--- config.mk ---
export PLATFORM = ihp-sg13g2
export DESIGN_NAME = uart_rx_fifo_flat
export DESIGN_NICKNAME = d
export VERILOG_FILES = /design/src/rtl/uart_pkg.sv /design/src/rtl/uart_rx_fifo_if.sv /design/src/rtl/uart_sync_fifo.sv /design/src/rtl/uart_rx_fifo.sv /design/src/flat_wrapper.sv
export SDC_FILE = /design/constraint.sdc
export NUM_CORES = 1
export LEC_CHECK = 0
export BUFFER_PORTS_ARGS = -buffer_cell sg13g2_buf_2
export CAP_MARGIN = 20
export CORE_ASPECT_RATIO = 0.8
export CORE_MARGIN = 18
export CORE_UTILIZATION = 55
export DETAILED_ROUTE_END_ITERATION = 16
export PLACE_DENSITY = 0.83
export SYNTH_ARGS = -nofsm -noshare
export SYNTH_HDL_FRONTEND = slang
export SYNTH_HIERARCHICAL = 1
export SYNTH_SLANG_ARGS = --single-unit
--- constraint.sdc ---
create_clock -name clk -period 1.8 [get_ports clk]
set_input_delay 0 -clock clk [delete_from_list [all_inputs] [get_ports clk]]
set_output_delay 0 -clock clk [all_outputs]
set_load 0.01 [all_outputs]
--- src/rtl/uart_pkg.sv ---
// Shared UART definitions used by the RX/TX paths and their buffers.
package uart_pkg;

  typedef enum logic [1:0] {
    NONE = 2'd0,
    ODD  = 2'd1,
    EVEN = 2'd2
  } parity_t;

  localparam int unsigned FRAME_BITS_MAX = 12;

  // Clock cycles per bit period.
  function automatic int unsigned clk_div(input int unsigned clk_freq,
                                          input int unsigned baud_rate);
    return clk_freq / baud_rate;
  endfunction

endpackage

--- src/rtl/uart_rx_fifo_if.sv ---
// First-word-fall-through valid/ready stream from the RX buffer to its consumer.
interface uart_rx_fifo_if #(
  parameter int unsigned data_bits = 8
) ();
  import uart_pkg::*;

  logic [data_bits-1:0] m_data;
  logic                 m_parity_err;
  logic                 m_valid;
  logic                 m_ready;

  modport master (output m_data, output m_parity_err, output m_valid, input m_ready);
  modport slave  (input m_data, input m_parity_err, input m_valid, output m_ready);

endinterface

--- src/rtl/uart_sync_fifo.sv ---
// Generic synchronous FIFO: storage, wrapping pointers and an occupancy counter.
module uart_sync_fifo
  import uart_pkg::*;
#(
  parameter int unsigned width = 9,
  parameter int unsigned depth = 16
) (
  input  logic                     clk,
  input  logic                     rst,
  input  logic                     wr,
  input  logic [width-1:0]         wr_data,
  input  logic                     rd,
  output logic [width-1:0]         rd_data,
  output logic [$clog2(depth):0]   level,
  output logic                     full,
  output logic                     empty
);

  localparam int unsigned PtrW = $clog2(depth);
  localparam int unsigned LvlW = PtrW + 1;

  logic [width-1:0] mem [depth];
  logic [PtrW-1:0]  wr_ptr_q, wr_ptr_d;
  logic [PtrW-1:0]  rd_ptr_q, rd_ptr_d;
  logic [LvlW-1:0]  level_q, level_d;
  logic             wr_ok, rd_ok;

  assign full  = (level_q == LvlW'(depth));
  assign empty = (level_q == '0);
  assign level = level_q;

  // A write while full still lands when the head leaves on the same edge.
  assign rd_ok = rd & ~empty;
  assign wr_ok = wr & (~full | rd_ok);

  always_comb begin
    wr_ptr_d = wr_ptr_q;
    rd_ptr_d = rd_ptr_q;
    level_d  = level_q;
    if (wr_ok) wr_ptr_d = wr_ptr_q + PtrW'(1);
    if (rd_ok) rd_ptr_d = rd_ptr_q + PtrW'(1);
    unique case ({wr_ok, rd_ok})
      2'b10:   level_d = level_q + LvlW'(1);
      2'b01:   level_d = level_q - LvlW'(1);
      default: level_d = level_q;
    endcase
  end

  always_ff @(posedge clk or negedge rst) begin
    if (!rst) begin
      wr_ptr_q <= '0;
      rd_ptr_q <= '0;
      level_q  <= '0;
    end else begin
      wr_ptr_q <= wr_ptr_d;
      rd_ptr_q <= rd_ptr_d;
      level_q  <= level_d;
    end
  end

  always_ff @(posedge clk) begin
    if (wr_ok) mem[wr_ptr_q] <= wr_data;
  end

  assign rd_data = mem[rd_ptr_q];

endmodule

--- src/rtl/uart_rx_fifo.sv ---
// Receive buffer behind uart_rx: edge-captured writes, FWFT output, sticky overrun.
// Optional character-timeout interrupt enabled by UART_RX_FIFO_TIMEOUT_EN.
module uart_rx_fifo
  import uart_pkg::*;
#(
  parameter int unsigned data_bits     = 8,
  parameter int unsigned depth         = 16,
  parameter int unsigned clk_freq      = 50000000,
  parameter int unsigned baud_rate     = 19200,
  parameter int unsigned timeout_chars = 4
) (
  input  logic                   clk,
  input  logic                   rst,
  input  logic [data_bits-1:0]   rx_data_in,
  input  logic                   rx_data_vld,
  input  logic                   rx_parity_err,
  uart_rx_fifo_if.master         m,
  output logic [$clog2(depth):0] level,
  output logic                   full,
  output logic                   empty,
  output logic                   overrun,
  input  logic                   overrun_clr,
  output logic                   timeout_irq
);

  localparam int unsigned Limit = timeout_chars * 10 * clk_div(clk_freq, baud_rate);

  if (data_bits < 5 || data_bits > 9) begin : g_bad_width
    $error("data_bits out of range");
  end
  if (depth < 2 || (depth & (depth - 1)) != 0) begin : g_bad_depth
    $error("depth must be a power of two >= 2");
  end
  if (Limit == 0) begin : g_bad_limit
    $error("timeout limit evaluates to zero");
  end

  logic                 vld_q;
  logic                 wr, pop;
  logic                 overrun_q, overrun_d;
  logic [data_bits:0]   head;

  assign wr  = rx_data_vld & ~vld_q;
  assign pop = m.m_valid & m.m_ready;

  uart_sync_fifo #(
    .width (data_bits + 1),
    .depth (depth)
  ) u_fifo (
    .clk     (clk),
    .rst     (rst),
    .wr      (wr),
    .wr_data ({rx_parity_err, rx_data_in}),
    .rd      (pop),
    .rd_data (head),
    .level   (level),
    .full    (full),
    .empty   (empty)
  );

  assign m.m_valid      = ~empty;
  assign m.m_data       = head[data_bits-1:0];
  assign m.m_parity_err = head[data_bits];

  // Setting beats clearing so a drop coincident with a clear is never lost.
  always_comb begin
    overrun_d = overrun_q;
    if (overrun_clr) overrun_d = 1'b0;
    if (wr & full & ~pop) overrun_d = 1'b1;
  end

  always_ff @(posedge clk or negedge rst) begin
    if (!rst) begin
      vld_q     <= 1'b0;
      overrun_q <= 1'b0;
    end else begin
      vld_q     <= rx_data_vld;
      overrun_q <= overrun_d;
    end
  end

  assign overrun = overrun_q;

`ifdef UART_RX_FIFO_TIMEOUT_EN
  localparam int unsigned CntW = $clog2(Limit) + 1;

  logic [CntW-1:0] cnt_q, cnt_d;
  logic            irq_q;

  always_comb begin
    cnt_d = cnt_q;
    if (wr | pop | empty)           cnt_d = '0;
    else if (cnt_q != CntW'(Limit)) cnt_d = cnt_q + CntW'(1);
  end

  always_ff @(posedge clk or negedge rst) begin
    if (!rst) begin
      cnt_q <= '0;
      irq_q <= 1'b0;
    end else begin
      cnt_q <= cnt_d;
      irq_q <= (cnt_q == CntW'(Limit)) & ~empty;
    end
  end

  assign timeout_irq = irq_q;
`else
  assign timeout_irq = 1'b0;
`endif

endmodule

--- src/flat_wrapper.sv ---
// flat-port wrapper written by rule: the top's interface ports become plain ports
module uart_rx_fifo_flat import uart_pkg::*;
#(
  parameter int unsigned data_bits     = 8,
  parameter int unsigned depth         = 16,
  parameter int unsigned clk_freq      = 50000000,
  parameter int unsigned baud_rate     = 19200,
  parameter int unsigned timeout_chars = 4
)
  (clk, rst, rx_data_in, rx_data_vld, rx_parity_err, level, full, empty, overrun, overrun_clr, timeout_irq, m_m_data, m_m_parity_err, m_m_valid, m_m_ready);
  uart_rx_fifo_if #(.data_bits(data_bits)) m_i ();
  input  logic clk;
  input  logic rst;
  input  logic [data_bits-1:0] rx_data_in;
  input  logic rx_data_vld;
  input  logic rx_parity_err;
  output logic [$clog2(depth):0] level;
  output logic full;
  output logic empty;
  output logic overrun;
  input  logic overrun_clr;
  output logic timeout_irq;
  output wire logic [$bits(m_i.m_data)-1:0] m_m_data;
  output wire logic [$bits(m_i.m_parity_err)-1:0] m_m_parity_err;
  output wire logic [$bits(m_i.m_valid)-1:0] m_m_valid;
  input wire logic [$bits(m_i.m_ready)-1:0] m_m_ready;
  assign m_m_data = m_i.m_data;
  assign m_m_parity_err = m_i.m_parity_err;
  assign m_m_valid = m_i.m_valid;
  assign m_i.m_ready = m_m_ready;
  uart_rx_fifo #(.data_bits(data_bits), .depth(depth), .clk_freq(clk_freq), .baud_rate(baud_rate), .timeout_chars(timeout_chars)) u_core (.clk(clk), .rst(rst), .rx_data_in(rx_data_in), .rx_data_vld(rx_data_vld), .rx_parity_err(rx_parity_err), .m(m_i), .level(level), .full(full), .empty(empty), .overrun(overrun), .overrun_clr(overrun_clr), .timeout_irq(timeout_irq));
endmodule
* Word level (Yosys, flattened, before mapping)
Memory sizes are Yosys's and may differ from the RTL's.
Index checks and enable logic that the tools add are counted.
** Storage, ports and cells
- Flip-flop bits (word level) :: 15
- Bits in writable memories :: 144
- Input bits :: 14
- Memories kept :: 1
** Operators by class
- Add/sub/neg operators :: 4
- Equality and inequality tests :: 3
- Multiplexer cells :: 5
- Bitwise gates (word level) :: 11
- Reduce and logical (&&, ||, !) cells :: 3
** Memory list
- u_core.u_fifo.mem :: depth 16, width 9, rd ports 1, clocked after memory_dff 0, write ports 1, RTL line uart_sync_fifo.sv:22 : logic [width-1:0] mem [depth];
** Operator list (number)
- 5-bit case mux with 2 select lines :: 1
- 4-bit by 1-bit adder with 4-bit output (second input constant) :: 2
- 1-bit AND :: 6
- 5-bit by 1-bit adder with 5-bit output (second input constant) :: 1
- 5-bit equality test (second input constant) :: 1
- 5-bit zero test :: 1
- 5-bit by 1-bit subtractor with 5-bit output (second input constant) :: 1
- 1-bit two-way mux :: 4
- 1-bit NOT :: 4
- 2-bit nonzero test :: 2
- 2-bit by 1-bit equality test with 1-bit output (second input constant) :: 1
- 2-bit equality test (second input constant) :: 1
- 1-bit bitwise OR :: 1

* Longest topological paths before layout
Gate-level depths: netlist (run 1).
- Word-level depth :: 8
- Gate-level depth with buffers :: 11
- Mapped depth without buffers :: 7

* Hierarchy
Netlist (run 1), hierarchy kept.
** By module, submodules not included
- uart_sync_fifo :: times used 1, cells an instance 566, area each 13654.9 µm²
- uart_rx_fifo :: times used 1, cells an instance 10, area each 170.6 µm²

* Worst setup path after synthesis (run 1)
Ideal clock, no wire load.
- Kind :: register to register
- From :: register u_core.u_fifo.level_q[0] (netlist: u_core/u_fifo/level[0])
- To :: memory u_core.u_fifo.mem[5][0]
- Data arrival time :: 1521 ps
- Required time :: 1678 ps
- Slack :: 157 ps
- Stages on the path, launching flop included :: 12
- Path buffers :: 4
- Clock period less this slack :: 1643 ps
- Path through :: dfrbpq_1 -> buf_2 -> or4_1 -> nor2_1 -> nor2b_2 -> buf_4 -> nand3b_1 -> buf_4 -> nand3b_1 -> or3_1 -> buf_8 -> mux2_1
** On the way
- Longest elaborated chain between the ends :: 8
- Elaborated cells on any way between the ends :: 10
** RTL lines
- from (decl) :: RTL line uart_sync_fifo.sv:25 : logic [LvlW-1:0] level_q, level_d;
- from (signal assigned) :: RTL line uart_sync_fifo.sv:57 : level_q <= level_d;
- 5-bit zero test :: RTL line uart_sync_fifo.sv:29 : assign empty = (level_q == '0);
- via empty :: RTL line flat_wrapper.sv:19 : output logic empty;
- 1-bit NOT :: RTL line uart_rx_fifo.sv:61 : assign m.m_valid = ~empty;
- 1-bit AND :: RTL line uart_rx_fifo.sv:44 : assign pop = m.m_valid & m.m_ready;
- via u_core.pop :: RTL line uart_rx_fifo.sv:39 : logic wr, pop;
- 1-bit AND :: RTL line uart_sync_fifo.sv:33 : assign rd_ok = rd & ~empty;
- 1-bit bitwise OR :: RTL line uart_sync_fifo.sv:34 : assign wr_ok = wr & (~full | rd_ok);
- 1-bit AND :: RTL line uart_sync_fifo.sv:34
- 1-bit two-way mux :: RTL line uart_sync_fifo.sv:62 : if (wr_ok) mem[wr_ptr_q] <= wr_data;
- 1-bit two-way mux (not written as such) :: RTL line uart_sync_fifo.sv:62
- to (decl) :: RTL line uart_sync_fifo.sv:22
The timed path passes the listed nets, and every way through them passes these cells.

* Worst setup path in the final report (run 1)
- From :: register u_core.u_fifo.level_q[0] (netlist: u_core/u_fifo/level[0])
- To :: memory u_core.u_fifo.mem[4][4]
** On the way
- Longest elaborated chain between the ends :: 8
- Elaborated cells on any way between the ends :: 10
** RTL lines (RTL line)
- 5-bit zero test :: uart_sync_fifo.sv:29
- 1-bit NOT :: uart_rx_fifo.sv:61
- 1-bit AND :: uart_rx_fifo.sv:44
- via u_core.pop :: uart_rx_fifo.sv:39
- 1-bit AND :: uart_sync_fifo.sv:33
- 1-bit bitwise OR :: uart_sync_fifo.sv:34
- 1-bit AND :: uart_sync_fifo.sv:34
- 1-bit two-way mux :: uart_sync_fifo.sv:62
- 1-bit two-way mux (not written as such) :: uart_sync_fifo.sv:62
The timed path passes the listed nets, and every way through them passes these cells.

==> results of run 1 <==
==> per-layer routing <==
layer,GRT usage [%],wire [um]
Metal4,0,358
Metal5,0,74
Metal2,22.2,13100
Metal3,14.5,10800
==> state kept, by name, summed over array words and instances, names as in the netlist <==
signal / flops
u_core/u_fifo/wr_ptr_q: 4
u_core/u_fifo/mem: 144
u_core/u_fifo/rd_ptr_q: 4
u_core/overrun: 1
u_core/u_fifo/level: 5
u_core/vld_q: 1
==> timing repair <==
item	4_1_cts	5_1_grt
resized for setup	4	16
pin swaps	0	3
hold buffers	13	0
hold endpoints to repair	52	0
setup buffers	0	2
setup endpoints to repair	15	92
==> where the power goes <==
group	internal, mW	total (mW)	switching [mW]
Sequential	6.84	7.45	0.617
Combinational	2.10	3.72	1.62
Clock	2.63	3.82	1.19
==> layout make-up <==
type                       instances  share of cell area [%]
multi-input combinational        351                    31.7
sequential                       159                    46.0
timing repair buffer             113                    6.98
inverter                           6                   0.193
clock buffer                      49                    8.87
tie                              145                    6.21
clock inverter                     1                  0.0321
==> cells in the mapped netlist (all sizes together) <==
master / number
mux2: 152
inv: 6
nand2: 20
o21ai: 33
xnor2: 11
nand3b: 6
dfrbpq: 159
a221oi: 9
nand2b: 25
buf: 58
tielo: 1
or3: 2
tiehi: 1
nand3: 10
or4: 1
mux4: 24
nor4: 2
a21oi: 8
nor2: 25
a22oi: 6
nand4: 2
and2: 4
and3: 1
nor3: 5
nor2b: 5
==> through the flow <==
step	std cells	setup TNS, ns	power (mW)	hold slack [ns]
2_1_floorplan	719	0	10.0	0.0322
3_3_place_gp	759	0	10.9	0.104
3_5_place_dp	759	-0.189	11.1	0.107
4_1_cts	822	0	15.0	0.102
5_1_grt	824	-0.122	15.6	0.112
6_report	824	0	15.0	0.131
==> critical path, stage by stage (launching register included) <==
cell	delay, ns
dfrbpq_1	0.21
or4_1	0.25
nor2_1	0.12
nor2b_2	0.09
nand3b_1	0.13
buf_2	0.13
nand3b_1	0.06
buf_4	0.11
nand2b_1	0.15
buf_4	0.17
mux2_1	0.16
==> path summary, 6_finish.rpt <==
| kind | start | end | slack, ns | cells past startpoint |
|---|---|---|---|---|
| setup / recovery | u_core/u_fifo/level[0] | u_core/u_fifo/mem[4][4] | 0.09 | 10 |
| hold / removal | rx_data_vld | u_core/vld_q | 0.13 | 2 |
| hold reg to reg | u_core/overrun | u_core/overrun | 0.29 | 2 |
| min in group asynchronous | rst | u_core/u_fifo/rd_ptr_q[2] | 0.24 | 2 |
| setup reg to reg | u_core/u_fifo/level[0] | u_core/u_fifo/mem[4][4] | 0.09 | 10 |
| max in group asynchronous | rst | u_core/u_fifo/rd_ptr_q[0] | 1.25 | 3 |
==> logic make-up after synthesis <==
logic type | synth area share (%)
other | 0.105
AO/OA/AOI/OAI | 4.11
XOR/XNOR | 1.15
AND/OR/NAND/NOR | 6.96
multiplexers | 26.6
buffers and inverters | 4.78
flip-flops | 56.3
==> flow_summary.json, run 1 <==
{
  "status": "finished, violations left",
  "violations": "fanout limit",
  "die_h_um": 178,
  "finalSetupViolations": 0,
  "hpwl_um": 18100,
  "syn_avg_cell_area_um2": 24.0,
  "viasPerCell": 5.98,
  "grt_pass1_vias": 5439,
  "place_area_um2": 15100,
  "drcViolationCount": 0,
  "drive_gt1_share_pct": 14.3,
  "drt-pass1-iter-count": 4,
  "layout_commonest_cell": "dfrbpq_1",
  "clock-sinks": 159,
  "rsz0062_at_grt": "yes",
  "final.setup_skew_ns": 0.00780,
  "gr-total-overflow": 0,
  "worstPathRequired_ns": 2.05,
  "nFillCells": 1051,
  "cts_buffers": 49,
  "cts_tree": "done",
  "antenna_found_initial": 0,
  "die_area_um2": 37900,
  "place_congestion": 0.496,
  "diodes": 0,
  "syn_inst": 576,
  "num_rows": 37,
  "core_um2": 24700,
  "root_buffer": "buf_8",
  "hold_violations": 0,
  "hold_path.class": "in -> reg",
  "p_leak_nw": 621,
  "synth-warning-count": 5,
  "ys_types": 30,
  "grt_usage_pct": 8.94,
  "worst_slew_pin_slew_ns": 0.347,
  "drv_fanout": 1,
  "final_cell_mix": "dfrbpq_1 (158), mux2_1 (152), tiehi (144)",
  "clk_path_buf_depth": 3,
  "setup_slack_ns": 0.0854,
  "clock_latency_ns": 0.38,
  "fin_nets": 839,
  "pre_cts_slack_ns": -0.0296,
  "fin_area_um2": 16900,
  "die_w_um": 213,
  "ant_nets": 0,
  "io_buffers": 31,
  "ys_top_cells_by_area": "dfrbpq_1 (56%), mux2_1 (20%), mux4_1 (6.6%), o21ai_1 (2.2%), nand2b_1 (1.6%)",
  "multi_input_area_um2": 5380,
  "crit_type": "reg -> reg",
  "tap_cells": 0,
  "yosysTopAreaCell": "dfrbpq_1",
  "fmax_ghz": 0.583,
  "drt_iter0_drc": 283,
  "cp.arrival_ns": 1.97,
  "peakVddDrop_v": 0.0114,
  "fin_crit_sh_pct": 95.3,
  "syn2layout_area_growth_pct": 22.6,
  "clkTransAtPathRegs_ns": 0.03,
  "top_level_ports": 33,
  "ys_seq_elements": 159,
  "slew_viol_final": 0,
  "totalWireLength_um": 24400,
  "ff_latch_area_um2": 7790,
  "num_vias": 4928,
  "fin_crit_ns": 1.71,
  "wl_per_cell_um": 29.6,
  "syn_area_um2": 13800,
  "power_density_nw_per_um2": 885,
  "cts-htree-levels": 5,
  "grt_max_degree": 17,
  "crit_fanout": 8,
  "endpoint_kind": "register",
  "post-route-util_pct": 68.6,
  "synth.yosys.seq_area_share_pct": 56.3,
  "synth_top_area_share_pct": 56.3,
  "grt_pass1_wl_um": 38500,
  "maxSlewHeadroom_pct": 86.2,
  "maxCapViolCount": 0,
  "start_util_pct": 56.0,
  "start_kind": "register"
}
Note: power is estimated with default switching activity, not from simulation.
==> run 2: changes to the inputs <==
- clock period: 1.8 -> 1.65 ns (I/O delays scaled with it)
==> run 2 against run 1 <==
Flip-flop and latch count did not move. Highest routed layer unchanged. Clock power grew 8.6%. Maximum frequency up 10%. Critical endpoint is now u_core/u_fifo/mem[8][7]. Cell count increased by 1.7%. Largest power group unchanged. The run still ends with fanout limit unresolved. Power rose by 9.7%. Die area unchanged. Sequential power is 9.4% higher. Hold slack worse by 0.035 ns. Clock skew fell by 0.0013 ns. Critical path type unchanged.
==> flow_summary.json, run 2 (synthesis gave the netlist of run 1 again) <==
{
  "rsz0062_at_grt": "yes",
  "root_buffer": "buf_8",
  "final_cell_mix": "dfrbpq_1 (156), mux2_1 (152), tiehi (144)",
  "final.setup_skew_ns": 0.00647,
  "path_delay_family": "simple AND/OR/NAND/NOR gates",
  "clock-sinks": 159,
  "violations": "fanout limit",
  "path_cells": "or4_1 > nor2_2 > nor2b_2 > nand3b_1 > nand2_1 > nor2_1 > buf_4 > mux2_1",
  "syn2layout_area_growth_pct": 23.5,
  "fmax_ghz": 0.644,
  "core_um2": 24700,
  "status": "finished, violations left",
  "start_util_pct": 56.0,
  "slowest_delay_ns": 0.32,
  "die_h_um": 178,
  "worst_slew_pin_slew_ns": 0.385,
  "cts-htree-levels": 5,
  "cts_tree": "done",
  "ant_nets": 0,
  "crit_fanout": 6,
  "fin_nets": 853,
  "maxSlewHeadroom_pct": 84.6,
  "grt_max_degree": 17,
  "finalSetupViolations": 0,
  "die_area_um2": 37900,
  "p_leak_nw": 614,
  "io_buffers": 31,
  "num_rows": 37,
  "num_vias": 4985,
  "viasPerCell": 5.95,
  "hold_path.class": "in -> reg",
  "critPathSlowestCell": "nor2_1",
  "drcViolationCount": 0,
  "diodes": 0,
  "clk_path_buf_depth": 3,
  "drive_gt1_share_pct": 14.1,
  "gr-total-overflow": 0,
  "fin_crit_ns": 1.55,
  "largest_register_ff_count": 144,
  "crit_buf_inv": 1,
  "grt_usage_pct": 8.93,
  "die_w_um": 213,
  "ff_latch_area_um2": 7790,
  "totalWireLength_um": 24500,
  "crit_type": "reg -> reg",
  "pre_cts_slack_ns": 0.0284,
  "drt_iter0_drc": 252,
  "grt_pass1_wl_um": 38400,
  "nFillCells": 1048,
  "drt-pass1-iter-count": 4,
  "finalPower_mw": 16.4,
  "power_density_nw_per_um2": 963,
  "place_congestion": 0.491,
  "layout_commonest_cell": "dfrbpq_1",
  "drv_fanout": 1,
  "cts_buffers": 49,
  "endpoint_kind": "register",
  "hpwl_um": 17900,
  "antenna_found_initial": 0,
  "clock_latency_ns": 0.36,
  "wl_per_cell_um": 29.2,
  "tap_cells": 0,
  "hold_violations": 0,
  "top_register": "u_core/u_fifo/mem",
  "top_level_ports": 33,
  "multi_input_area_um2": 5380,
  "peakVddDrop_v": 0.00903,
  "clkTransAtPathRegs_ns": 0.02,
  "start_kind": "register",
  "maxCapViolCount": 0,
  "slew_viol_final": 0,
  "setup_slack_ns": 0.0962,
  "cp.arrival_ns": 1.80,
  "worstPathRequired_ns": 1.89,
  "fin_crit_sh_pct": 94.2,
  "grt_pass1_vias": 5369
}
run 2: cell types whose count changed in the layout (fill, tap and decap cells not counted), sizes merged:
cell / previous run / this run
dlygate4sd3: 13 / 12
buf: 149 / 164
run 2: worst paths after layout:
| check | start | end | slack, ns | cells past startpoint |
|---|---|---|---|---|
| worst max-delay path | u_core/u_fifo/level[1] | u_core/u_fifo/mem[8][7] | 0.1 | 8 |
| worst min-delay path | m_m_ready | u_core/u_fifo/level[2] | 0.1 | 5 |
| worst max register to register | u_core/u_fifo/level[1] | u_core/u_fifo/mem[8][7] | 0.1 | 8 |
| worst min register to register | u_core/overrun | u_core/overrun | 0.29 | 2 |
| max in group asynchronous | rst | u_core/overrun | 0.98 | 4 |
| min in group asynchronous | rst | u_core/u_fifo/rd_ptr_q[3] | 0.16 | 2 |
run 2: per-layer routing:
| layer | wire length (um) | part of all wire [%] | vias to the layer above | track usage [%] |
|---|---|---|---|---|
| Metal1 | - | - | 2590 | - |
| Metal2 | 13500 | 55 | 2287 | 22.9 |
| Metal3 | 10500 | 43 | 106 | 13.8 |
| Metal4 | 564 | 2.3 | 2 | 0 |
| Metal5 | 3 | 0.012 | - | 0 |
run 2: final cells by class:
class                           count  share of cell area, %
Sequential cell                   159                   45.6
Tie cell                          145                   6.16
Multi-Input combinational cell    351                   31.5
Clock inverter                      1                 0.0319
Timing Repair Buffer              127                   7.64
Clock buffer                       49                   8.81
Inverter                            6                  0.202
run 2: power by group:
part | total [mW] | switching (mW) | internal (mW)
logic | 4.14 | 1.78 | 2.36
clock network | 4.15 | 1.28 | 2.87
registers | 8.15 | 0.687 | 7.46
run 2: worst register-to-register path: stages, from the launching register on:
cell and delay, ns:
dfrbpq_1 0.20, or4_1 0.13, nor2_2 0.04, nor2b_2 0.07, nand3b_1 0.15, nand2_1 0.10, nor2_1 0.32, buf_4 0.24
mux2_1 0.18
run 2: what timing repair did:
item	4_1_cts	5_1_grt
hold endpoints to repair	50	0
gates cloned	0	0
hold buffers	12	0
gates resized for setup	1	24
setup endpoints to repair	34	109
pin swaps	0	6
setup buffers	1	7
run 2: stage by stage:
step | cell area (um2) | util, % | TNS, ns | hold WS, ns | std cells
2_1_floorplan | 14900 | - | 0 | 0.0322 | 719
3_3_place_gp | 15200 | 61.6 | 0 | 0.107 | 768
3_5_place_dp | 15200 | 61.6 | 0 | 0.111 | 768
4_1_cts | 16900 | 68.5 | 0 | 0.0752 | 831
5_1_grt | 17100 | 69.1 | -0.459 | 0.102 | 838
6_report | 17100 | 69.1 | 0 | 0.0966 | 838
==> run 3: changes to the inputs <==
- CORE_MARGIN: 18 -> not set
==> run 3 against run 2 <==
The run still ends with fanout limit unresolved. Worst setup slack worse by 0.041 ns. Combinational power up 1%. Clock-buffer cell count unchanged. Cell area up 0.54%. Die area fell by 1.0%. Utilization grew 0.37 points. Global-route usage increased by 0.21 points. First-iteration DRC count up 6.7%. Maximum frequency decreased by 2.6%. Via count is 0.98% higher. Clock power hardly changed.
==> flow_summary.json, run 3 (synthesis gave the netlist of run 1 again) <==
{
  "status": "finished, violations left",
  "violations": "fanout limit",
  "wl_per_cell_um": 29.5,
  "crit_fanout": 8,
  "clk_path_buf_depth": 3,
  "drt-pass1-iter-count": 4,
  "drive_gt1_share_pct": 14.9,
  "antenna_found_initial": 0,
  "hold_violations": 0,
  "num_rows": 37,
  "cts_tree": "done",
  "grt_usage_pct": 9.14,
  "path_delay_family": "simple AND/OR/NAND/NOR gates",
  "fin_crit_ns": 1.59,
  "fin_cells": 846,
  "path_cells": "or4_1 > nor2_2 > nor2b_2 > nand3b_1 > buf_1 > nand3b_1 > nor2_1 > buf_4 > mux2_1",
  "clock_latency_ns": 0.37,
  "cts-htree-levels": 5,
  "crit_type": "reg -> reg",
  "start_util_pct": 56.0,
  "fmax_ghz": 0.627,
  "die_h_um": 177,
  "worstReg2RegEnd": "u_core/u_fifo/mem[11][3]",
  "final.setup_skew_ns": 0.00676,
  "finalSetupViolations": 0,
  "viasPerCell": 5.95,
  "num_vias": 5034,
  "top_level_ports": 33,
  "core_um2": 24700,
  "wl_metal4_um": 654,
  "cpMostUsedCell": "nand3b_1",
  "clock-sinks": 159,
  "cts_buffers": 49,
  "grt_pass1_wl_um": 39000,
  "rsz0062_at_grt": "yes",
  "slew_viol_final": 0,
  "start_kind": "register",
  "endpoint_kind": "register",
  "top_register": "u_core/u_fifo/mem",
  "power_density_nw_per_um2": 957,
  "metal2_length_um": 13600,
  "p_leak_nw": 612,
  "io_buffers": 31,
  "worst_slew_pin_slew_ns": 0.450,
  "grt_pass1_vias": 5436,
  "dp_cells": 768,
  "grt_max_degree": 17,
  "min_path_cells": 4,
  "finalPower_mw": 16.4,
  "place_congestion": 0.497,
  "tap_cells": 0,
  "hpwl_um": 17900,
  "diodes": 0,
  "reg2reg_from": "u_core/u_fifo/level[1]",
  "die_area_um2": 37500,
  "ant_nets": 0,
  "largest_register_ff_count": 144,
  "slowest_delay_ns": 0.21,
  "worstPathRequired_ns": 1.90,
  "fin_nets": 861,
  "critPathSlowestCell": "nand3b_1",
  "drv_fanout": 1,
  "hp-start": "m_m_ready",
  "maxSlewHeadroom_pct": 82.1,
  "root_buffer": "buf_8",
  "fin_crit_sh_pct": 96.7,
  "clkTransAtPathRegs_ns": 0.03,
  "gr-total-overflow": 0,
  "hold_end": "u_core/overrun",
  "fin_tns_setup_ns": 0,
  "wl_metal3_um": 10700,
  "drcViolationCount": 0,
  "layout_commonest_cell": "dfrbpq_1",
  "cp.arrival_ns": 1.84,
  "syn2layout_area_growth_pct": 24.2,
  "rrSetupSlack_ns": 0.06,
  "hold_path.class": "in -> reg",
  "r2r_cells": 9,
  "crit_buf_inv": 2,
  "drt_iter0_drc": 269,
  "final_cell_mix": "dfrbpq_1 (158), mux2_1 (152), tiehi (144)",
  "maxCapViolCount": 0,
  "die_w_um": 212,
  "peakVddDrop_v": 0.00709,
  "totalWireLength_um": 25000
}
[run 3: cell count changes in the layout (fill, tap and decap cells not counted), moves of 2 or more]
| cell | change |
|---|---|
| buf_2 | +11 |
| buf_1 | -3 |
| buf_4 | -2 |
| buf_8 | +2 |
| dfrbpq_1 | +2 |
| dfrbpq_2 | -2 |
| nand2_1 | +2 |
| nand2_2 | -2 |
[run 3: final cells by class]
| cell class | instances | area (um2) |
|---|---|---|
| clock buffers | 49 | 1500 |
| clock inverters | 1 | 5.44 |
| fillers | 1020 | 7530 |
| inverters | 6 | 32.7 |
| multi-input cells | 351 | 5390 |
| flip-flops and latches | 159 | 7790 |
| tie cells | 145 | 1050 |
| repair buffers | 135 | 1400 |
[run 3: worst max-delay path by stage]
stage / slack (ns) / endpoint / from / depth (start not counted)
floorplan: 0.007 / u_core/u_fifo/mem[5][0] / u_core/u_fifo/level[0] / 11
global placement: 0.04 / u_core/u_fifo/mem[0][7] / u_core/u_fifo/level[1] / 9
detailed placement: -0.007 / u_core/u_fifo/mem[0][7] / u_core/u_fifo/level[1] / 9
CTS: 0.01 / u_core/u_fifo/mem[0][7] / u_core/u_fifo/level[1] / 9
global route: -0.08 / u_core/u_fifo/mem[8][5] / u_core/u_fifo/level[1] / 8
finish: 0.06 / u_core/u_fifo/mem[11][3] / u_core/u_fifo/level[1] / 9
[run 3: layer usage]
layer / track usage (%) / share of wire, % / vias up
Metal5: 0 / 0.16 / -
Metal4: 0.381 / 2.6 / 4
Metal3: 14.1 / 43 / 103
Metal2: 23.1 / 54 / 2325
Metal1: - / - / 2602
[run 3: report_power, final]
part / total, mW / switching [mW] / internal [mW]
logic: 4.19 / 1.81 / 2.38
clock network: 4.14 / 1.27 / 2.87
registers: 8.10 / 0.641 / 7.46
total: 16.4 / 3.72 / 12.7
[run 3: repair_timing]
item                                    CTS  global route
pin swaps                                 0             6
resized for setup                         3            21
hold buffers                             12             0
endpoints found under the hold margin    55             0
setup buffers                             2            14
endpoints found under the setup margin   12           119
[run 3: metrics by stage]
| step | util, % | hold slack, ns | setup slack, ns | cell area, um2 |
|---|---|---|---|---|
| finish | 69.5 | 0.102 | 0.0551 | 17200 |
| global route | 69.5 | 0.0906 | -0.0827 | 17200 |
| CTS | 68.8 | 0.0890 | 0.0120 | 17000 |
| detailed placement | 61.7 | 0.108 | -0.00689 | 15300 |
| global placement | 61.7 | 0.104 | 0.0403 | 15300 |
| floorplan | - | 0.0322 | 0.00674 | 14900 |
[run 3: worst register-to-register path: cells and delay by family, from the launching register on]
| kind | cells | stage delay [ns] |
|---|---|---|
| buffers and inverters | 2 | 0.33 |
| flip-flops | 1 | 0.19 |
| multiplexers | 1 | 0.18 |
| AND/OR/NAND/NOR | 6 | 0.78 |
